===== config.mk =====
export PLATFORM = ihp-sg13g2
export DESIGN_NAME = gf2_poly_divider_flat
export DESIGN_NICKNAME = d
export VERILOG_FILES = /design/src/rtl/gf2_poly_divider_if.sv /design/src/rtl/gf2_poly_divider.sv /design/src/flat_wrapper.sv
export SDC_FILE = /design/constraint.sdc
export NUM_CORES = 2
export LEC_CHECK = 0
export BUFFER_PORTS_ARGS = -buffer_cell sg13g2_buf_2
export CAP_MARGIN = 20
export CORE_MARGIN = 25
export CORE_UTILIZATION = 51
export DETAILED_ROUTE_END_ITERATION = 8
export HOLD_SLACK_MARGIN = 0.12
export PLACE_DENSITY_LB_ADDON = 0.15
export SYNTH_ARGS = -nofsm -noshare
export SYNTH_HDL_FRONTEND = slang
export SYNTH_SLANG_ARGS = --single-unit

===== constraint.sdc =====
create_clock -name clk -period 1.2 [get_ports clk]
set_input_delay 0.12 -clock clk [delete_from_list [all_inputs] [get_ports clk]]
set_output_delay 0.12 -clock clk [all_outputs]
set_load 0.02 [all_outputs]

===== src/rtl/gf2_poly_divider_if.sv =====
// Handshake and operand/result bundle for gf2_poly_divider.
// master drives the request side; slave is the divider.
interface gf2_poly_divider_if #(
   parameter int N = 768,
   parameter int M = 384
);
   logic             start;
   logic [N-1:0]     dividend;
   logic [M:0]       divisor;
   logic             busy;
   logic             done;
   logic             err;
   logic [N-M-1:0]   quotient;
   logic [M-1:0]     remainder;

   modport master (
      output start, dividend, divisor,
      input  busy, done, err, quotient, remainder
   );

   modport slave (
      input  start, dividend, divisor,
      output busy, done, err, quotient, remainder
   );
endinterface


===== src/rtl/gf2_poly_divider.sv =====
// Bit-serial GF(2) long divider: N-bit dividend by monic degree-M divisor.
// Define GF2_DIV_RADIX4_EN to retire two quotient bits per cycle.
module gf2_poly_divider #(
   parameter int N = 768,
   parameter int M = 384
) (
   input  logic               clk,
   input  logic               rst,
   gf2_poly_divider_if.slave  bus
);
   localparam int QW = N - M;
   localparam int CW = $clog2(N - M + 1);
`ifdef GF2_DIV_RADIX4_EN
   localparam int STEP = 2;
   generate
      if ((QW % 2) != 0) begin : g_odd_qw
         $error("gf2_poly_divider: N-M must be even when GF2_DIV_RADIX4_EN is defined");
      end
   endgenerate
`else
   localparam int STEP = 1;
`endif
   localparam logic [CW-1:0] LAST_CNT = CW'(QW - STEP);
   localparam logic [CW-1:0] CNT_INC  = CW'(STEP);

   typedef enum logic [1:0] {
      IDLE = 2'd0,
      RUN  = 2'd1,
      DONE = 2'd2
   } state_t;

   state_t          state_r;
   logic [M-1:0]    dvs_r;
   logic [M-1:0]    rem_work_r;
   logic [QW-1:0]   sr_r;
   logic [QW-1:0]   q_work_r;
   logic [CW-1:0]   cnt_r;
   logic            busy_r;
   logic            done_r;
   logic            err_r;
   logic [QW-1:0]   quot_r;
   logic [M-1:0]    rem_r;

   logic [M-1:0]    rem_nxt_s;
   logic [QW-1:0]   sr_nxt_s;
   logic [QW-1:0]   q_nxt_s;
   logic [M:0]      step1_s;
`ifdef GF2_DIV_RADIX4_EN
   logic [M:0]      step2_s;
`endif

   // One long-division step: bring down bit b, subtract (XOR) the divisor if the
   // leading term is set. Returns {quotient bit, new partial remainder}.
   function automatic logic [M:0] div_step(
      input logic [M-1:0] r,
      input logic         b,
      input logic [M-1:0] d
   );
      logic [M:0] t;
      t = {r, b};
      if (t[M]) begin
         return {1'b1, t[M-1:0] ^ d};
      end else begin
         return {1'b0, t[M-1:0]};
      end
   endfunction

   // Next partial remainder, shift register and quotient for the current RUN cycle
   always_comb begin
      step1_s = div_step(rem_work_r, sr_r[QW-1], dvs_r);
`ifdef GF2_DIV_RADIX4_EN
      step2_s   = div_step(step1_s[M-1:0], sr_r[QW-2], dvs_r);
      rem_nxt_s = step2_s[M-1:0];
      sr_nxt_s  = {sr_r[QW-3:0], 2'b00};
      q_nxt_s   = {q_work_r[QW-3:0], step1_s[M], step2_s[M]};
`else
      rem_nxt_s = step1_s[M-1:0];
      sr_nxt_s  = {sr_r[QW-2:0], 1'b0};
      q_nxt_s   = {q_work_r[QW-2:0], step1_s[M]};
`endif
   end

   // Control FSM with working state and registered result outputs
   always_ff @(posedge clk or negedge rst) begin
      if (!rst) begin
         state_r    <= IDLE;
         dvs_r      <= {M{1'b0}};
         rem_work_r <= {M{1'b0}};
         sr_r       <= {QW{1'b0}};
         q_work_r   <= {QW{1'b0}};
         cnt_r      <= {CW{1'b0}};
         busy_r     <= 1'b0;
         done_r     <= 1'b0;
         err_r      <= 1'b0;
         quot_r     <= {QW{1'b0}};
         rem_r      <= {M{1'b0}};
      end else begin
         case (state_r)
            IDLE: begin
               if (bus.start) begin
                  busy_r <= 1'b1;
                  quot_r <= {QW{1'b0}};
                  rem_r  <= {M{1'b0}};
                  if (bus.divisor[M]) begin
                     state_r    <= RUN;
                     dvs_r      <= bus.divisor[M-1:0];
                     rem_work_r <= bus.dividend[N-1:QW];
                     sr_r       <= bus.dividend[QW-1:0];
                     q_work_r   <= {QW{1'b0}};
                     cnt_r      <= {CW{1'b0}};
                     err_r      <= 1'b0;
                  end else begin
                     state_r <= DONE;
                     done_r  <= 1'b1;
                     err_r   <= 1'b1;
                  end
               end else begin
                  state_r <= IDLE;
               end
            end
            RUN: begin
               rem_work_r <= rem_nxt_s;
               sr_r       <= sr_nxt_s;
               q_work_r   <= q_nxt_s;
               cnt_r      <= cnt_r + CNT_INC;
               if (cnt_r == LAST_CNT) begin
                  state_r <= DONE;
                  done_r  <= 1'b1;
                  quot_r  <= q_nxt_s;
                  rem_r   <= rem_nxt_s;
               end else begin
                  state_r <= RUN;
               end
            end
            DONE: begin
               state_r <= IDLE;
               busy_r  <= 1'b0;
               done_r  <= 1'b0;
            end
            default: begin
               state_r <= IDLE;
               busy_r  <= 1'b0;
               done_r  <= 1'b0;
            end
         endcase
      end
   end

   assign bus.busy      = busy_r;
   assign bus.done      = done_r;
   assign bus.err       = err_r;
   assign bus.quotient  = quot_r;
   assign bus.remainder = rem_r;
endmodule

===== src/flat_wrapper.sv =====
// flat-port wrapper written by rule: the top's interface ports become plain ports
module gf2_poly_divider_flat 
#(
   parameter int N = 768,
   parameter int M = 384
)
  (clk, rst, bus_start, bus_dividend, bus_divisor, bus_busy, bus_done, bus_err, bus_quotient, bus_remainder);
  gf2_poly_divider_if #(.N(N), .M(M)) bus_i ();
  input  logic clk;
  input  logic rst;
  input wire logic [$bits(bus_i.start)-1:0] bus_start;
  input wire logic [$bits(bus_i.dividend)-1:0] bus_dividend;
  input wire logic [$bits(bus_i.divisor)-1:0] bus_divisor;
  output wire logic [$bits(bus_i.busy)-1:0] bus_busy;
  output wire logic [$bits(bus_i.done)-1:0] bus_done;
  output wire logic [$bits(bus_i.err)-1:0] bus_err;
  output wire logic [$bits(bus_i.quotient)-1:0] bus_quotient;
  output wire logic [$bits(bus_i.remainder)-1:0] bus_remainder;
  assign bus_i.start = bus_start;
  assign bus_i.dividend = bus_dividend;
  assign bus_i.divisor = bus_divisor;
  assign bus_busy = bus_i.busy;
  assign bus_done = bus_i.done;
  assign bus_err = bus_i.err;
  assign bus_quotient = bus_i.quotient;
  assign bus_remainder = bus_i.remainder;
  gf2_poly_divider #(.N(N), .M(M)) u_core (.clk(clk), .rst(rst), .bus(bus_i));
endmodule

-- After elaboration in Yosys (flattened, before gate mapping)
Cells that the tools add are included.
- eq/ne operators: 6
- reduce and logical (&&, ||, !) cells: 8
- multiplexer cells: 29
- add/sub/neg operators: 1
- bitwise logic cells: 2
- operators by type and width (kind ; number):
    384-bit case mux with 2 select lines ; 4
    384-bit two-way mux ; 7
    383-bit two-way mux ; 2
    383-bit case mux with 2 select lines ; 1
    385-bit two-way mux ; 1
    384-bit XOR ; 1
    9-bit two-way mux ; 2
    9-bit case mux with 2 select lines ; 1
    3-bit AND reduction ; 4
    9-bit by 1-bit adder with 9-bit output (second input constant) ; 1
    9-bit equality test (second input constant) ; 1
    2-bit two-way mux ; 3
    2-bit inequality test (second input constant) ; 3
    1-bit two-way mux ; 5
    1-bit case mux with 2 select lines ; 2
    2-bit case mux with 2 select lines ; 1
    2-bit AND reduction ; 2
    2-bit by 1-bit equality test with 1-bit output (second input constant) ; 1
    2-bit zero test ; 1
    2-bit by 1-bit inequality test with 1-bit output (second input constant) ; 1
    2-bit nonzero test ; 1
    1-bit NOT ; 1
- register bits after elaboration: 2317
- output and inout port bits: 771

-- Depth between registers and ports, before layout
- depth in word-level cells: 4
- depth in mapped cells: 10
- depth with buffers taken out: 4

-- Worst setup path before layout
OpenSTA, ideal clock, no wires.
- path type: reg2reg
- start point: register u_core.cnt_r[2]
- end point: register u_core.rem_r[100] (netlist: u_core.bus.remainder[100])
- stages on the path, launching flop included: 10
- required time: 1082 ps
- buffers on the path: 6
- arrival: 1073 ps
- path slack: 9 ps
- path through: dfrbpq_1 buf_8 and4_1 buf_2 nand4_1 buf_4 buf_16 buf_16 buf_16 mux2_1
- word-level cells in the longest chain between the ends: 3
- RTL lines (element ; line ; RTL):
    start: declaration ; gf2_poly_divider.sv:37 ; logic [CW-1:0] cnt_r;
    start signal: assignment ; gf2_poly_divider.sv:91 ; cnt_r <= {CW{1'b0}};
    start signal: assignment ; gf2_poly_divider.sv:110 ; cnt_r <= {CW{1'b0}};
    start signal: assignment ; gf2_poly_divider.sv:125 ; cnt_r <= cnt_r + CNT_INC;
    9-bit equality test ; gf2_poly_divider.sv:126 ; if (cnt_r == LAST_CNT) begin
    2-bit by 1-bit inequality test with 1-bit output (no line) ; - ;
    3-bit AND reduction (no line) ; - ;
    end signal: assignment ; gf2_poly_divider.sv:96 ; rem_r <= {M{1'b0}};
    end signal: assignment ; gf2_poly_divider.sv:103 ; rem_r <= {M{1'b0}};
    end signal: assignment ; gf2_poly_divider.sv:130 ; rem_r <= rem_nxt_s;
    end: declaration ; gf2_poly_divider.sv:42 ; logic [M-1:0] rem_r;
Every way passes these cells.
A chain may end at the register's enable or synchronous reset.

-- Worst setup path in the final report
- start point: register u_core.state_r[0]
- end point: register u_core.rem_work_r[122]
- word-level cells in the longest chain between the ends: 3
- RTL lines (element ; line ; RTL):
    start: declaration ; gf2_poly_divider.sv:32 ; state_t state_r;
    start signal: assignment ; gf2_poly_divider.sv:86 ; state_r <= IDLE;
    start signal: assignment ; gf2_poly_divider.sv:105 ; state_r <= RUN;
    start signal: assignment ; gf2_poly_divider.sv:113 ; state_r <= DONE;
    2-bit by 1-bit equality test with 1-bit output or 2-bit zero test (tied branches) ; gf2_poly_divider.sv:98 ; case (state_r)
    2-bit nonzero test (no line) or 2-bit inequality test (tied branches) ; - ;
    3-bit AND reduction (no line) ; - ;
    end signal: assignment ; gf2_poly_divider.sv:88 ; rem_work_r <= {M{1'b0}};
    end signal: assignment ; gf2_poly_divider.sv:107 ; rem_work_r <= bus.dividend[N-1:QW];
    end signal: assignment ; gf2_poly_divider.sv:122 ; rem_work_r <= rem_nxt_s;
    end: declaration ; gf2_poly_divider.sv:34 ; logic [M-1:0] rem_work_r;
Parallel ways exist; a longest one is shown, timed or not.

==> flow_summary.ini <==
[clock_tree]
number_of_levels_in_the_clock_h_tree = 6
cts_buffer_depth = 4
path_clk_slew_ps = 30
clk_root_buffer_cell = sg13g2_buf_16
cts_made_buffers = 371
cts.sink_count = 2317
insertion_delay_ps = 480
tritoncts = done

[critical_path]
critPathMaxStageDelay_ps = 250
timing.critical_path.from_type = flip-flop
cp_common_cell = sg13g2_buf_16
timing_worst_setup_path_type = flip-flop to flip-flop
critical_path.cell_chain = buf_2, a21oi_2, nor2_2, buf_8, buf_16, buf_16, buf_16, buf_16, buf_16, o21ai_1, o21ai_1
worstPathRequired_ps = 1480
worst_setup_path_startpoint = u_core.state_r[0]
timing.critical_path.slowest_stage_cell = sg13g2_o21ai_1
crit_path_max_fanout = 6
reg2reg_from = u_core.state_r[0]
kind_of_end_point_of_the_critical_path = flip-flop
worstPathArrival_ps = 1800

[worst_hold_path]
timing.hold.worst.class = input port to async pin

[placement]
gpl.final_weighted_congestion = 0.657
io_buffer_count = 1926
place_worst_setup_slack_ps = -754
hpwl_um = 467000

[grt]
grt.total_usage_pct = 17.6
grt_start_max_net_pins = 17
wire_length_of_the_first_global_routing_pass_um = 872000
grt_overflow_total = 0
via_count_of_the_first_global_routing_pass = 96147
grt_antenna_before_repair = 33

[cells_and_area]
post-route-util_pct = 73.9
proportion_of_layout_cells_with_a_drive_suffix_above_1_pct = 25.5
finalNetCount = 15641
n_fill_cell = 13805
area.growth.synth_to_final_pct = 43.9

[die]
floorplan.core_area_um2 = 377000
num_rows = 162
die_h_um = 666
design.portCount = 1927
die-area_um2 = 443000
horizontal_die_dimension_um = 666
floorplan.initialDensity_pct = 51.4
tapcell.inserted = 0

[synth]
synthDistinctLibCells = 29
yosysWarningCount = 1
yosysTopAreaCell = sg13g2_dfrbpq_1
synth_area_um2 = 193000
synth_net_count = 10364
postSynthRegisterBits = 2317
post-synth-top-count-cell = sg13g2_dfrbpq_1
synth.top_cells.by_count = 2317 x sg13g2_dfrbpq_1, 1534 x sg13g2_mux2_1, 1158 x sg13g2_o21ai_1, 773 x sg13g2_nand2_1, 771 x sg13g2_inv_1
syn_inst = 9208
synth_seq_area_share_pct = 58.7
syn_avg_cell_area_um2 = 21.0
synth_largest_type_area_fraction_pct = 58.7
ys.flop_type = sg13g2_dfrbpq_1
ys_top_cells_by_area = sg13g2_dfrbpq_1 59%, sg13g2_mux2_1 14%, sg13g2_o21ai_1 5.4%

[routing]
via_density = 6.62
drtPass1Iterations = 5
antenna_left = 0
route.detailed.drc = 0
drt_first_iter_violations = 8740
vias = 96256
avgRoutedWirePerCell_um = 44.9
finalWirelength_um = 653000

[timing]
rsz0062_at_grt = yes
fanout_violations = 1
finalSetupViolCount = 1968
fmaxAchievable_mhz = 658
tightestPinTransition_ps = 615
layout_setup_ws_ps = -320
slew-limit-headroom_pct = 75.5
slew_viol_final = 0
clock_skew_ps = 18.4
fin_crit_ps = 1520
setup_total_negative_slack_ps = -129730
finalHoldViolCount = 0
period_share_pct = 127

[flow_run]
cap_violations = 0

[power]
total_leakage_power_uw = 9.36
power.density_nw_per_um2 = 1130
power.ir.vdd_worst_uv = 44200

[run_status]
failed_checks = max-fanout violations, negative setup slack
run_status = finished, violations left
## cell families after synthesis
logic type / synth area share [%]
muxes: 14.4
and+or+nand+nor: 8.11
xor gates and xnor gates: 2.90
AOI/OAI and AO/OA: 7.65
DFF: 58.7
buffers and inverters: 8.24
## flip-flops by register name, summed over array words and instances (netlist names)
name	cells
u_core.dvs_r	384
u_core.state_r	2
u_core.cnt_r	9
u_core.bus.quotient	384
u_core.q_work_r	383
u_core.bus.busy	1
u_core.bus.done	1
u_core.rem_work_r	384
u_core.bus.err	1
u_core.bus.remainder	384
u_core.sr_r	384
## metal layers
layer   track usage (%)  wire (um)  up-vias
Metal3             28.0     284000     5435
Metal4             3.92      65400      208
Metal5            0.286       3880        -
Metal1                -          -    43525
Metal2             39.4     300000    47088
## worst paths after layout
path,to,slack (ps),cells after the start
hold / removal,u_core.bus.quotient[292],210,4
min in group clk,u_core.cnt_r[3],240,7
hold reg to reg,u_core.bus.quotient[371],290,2
max in group asynchronous,u_core.sr_r[299],-210,7
setup / recovery,u_core.rem_work_r[122],-320,11
setup reg to reg,u_core.rem_work_r[122],-320,11
## placed cells by master (no fill, tap or decap), types with 3 or more instances in the layout
| master | netlist | routed |
|---|---|---|
| sg13g2_mux2_1 | 1534 | 1532 |
| sg13g2_nand3_1 | 387 | 387 |
| sg13g2_buf_1 | 4 | 754 |
| sg13g2_antennanp | 0 | 16 |
| sg13g2_nand2_2 | 0 | 55 |
| sg13g2_nand4_1 | 3 | 3 |
| sg13g2_buf_16 | 56 | 666 |
| sg13g2_buf_8 | 178 | 428 |
| sg13g2_a21oi_1 | 9 | 9 |
| sg13g2_a22oi_1 | 386 | 386 |
| sg13g2_and2_1 | 385 | 385 |
| sg13g2_dfrbpq_1 | 2317 | 2315 |
| sg13g2_xnor2_1 | 385 | 385 |
| sg13g2_nor2_1 | 391 | 358 |
| sg13g2_nand2_1 | 773 | 718 |
| sg13g2_nor2_2 | 0 | 33 |
| sg13g2_dlygate4sd3_1 | 0 | 1630 |
| sg13g2_o21ai_1 | 1158 | 1158 |
| sg13g2_inv_1 | 771 | 771 |
| sg13g2_buf_2 | 290 | 2334 |
| sg13g2_buf_4 | 161 | 183 |
## final cells by class
cell class	instances	area, um2	share of cell area [%]
antenna	16	87.1	0.0313
clock buffer	402	18200	6.55
inverter	771	4200	1.51
multi-input combinational	5431	64200	23.1
sequential	2317	114000	40.8
timing repair buffer	5593	78000	28.0
## where the power goes
group | total [uW] | switching [uW] | internal [uW]
sequential | 142000 | 9670 | 133000
combinational | 98400 | 45700 | 52600
clock | 74000 | 25300 | 48700
## worst max-delay path: cells and delay by family (launching register included)
family                 cells  cell delay, ps
AOI/OAI and AO/OA          3             420
buffers and inverters      7             560
DFF                        1             190
and+or+nand+nor            1             150
## through the flow
step	total power [uW]	instance area, um2	std cells	hold slack (ps)
3_3_place_gp	216000	222000	12296	277
3_5_place_dp	217000	222000	12331	279
4_1_cts	300000	272000	14412	-118
6_report	315000	278000	14530	207
2_1_floorplan	186000	193000	9208	217
5_1_grt	323000	278000	14529	111
## repair_timing
action | in CTS | in global routing
resized for setup | 501 | 475
pin swaps | 44 | 114
endpoints found under the hold margin | 1184 | 2
setup endpoints to repair | 2168 | 2330
gates cloned | 0 | 0
hold buffers | 1628 | 2
setup buffers | 55 | 109
(Power assumes the default switching activity.)
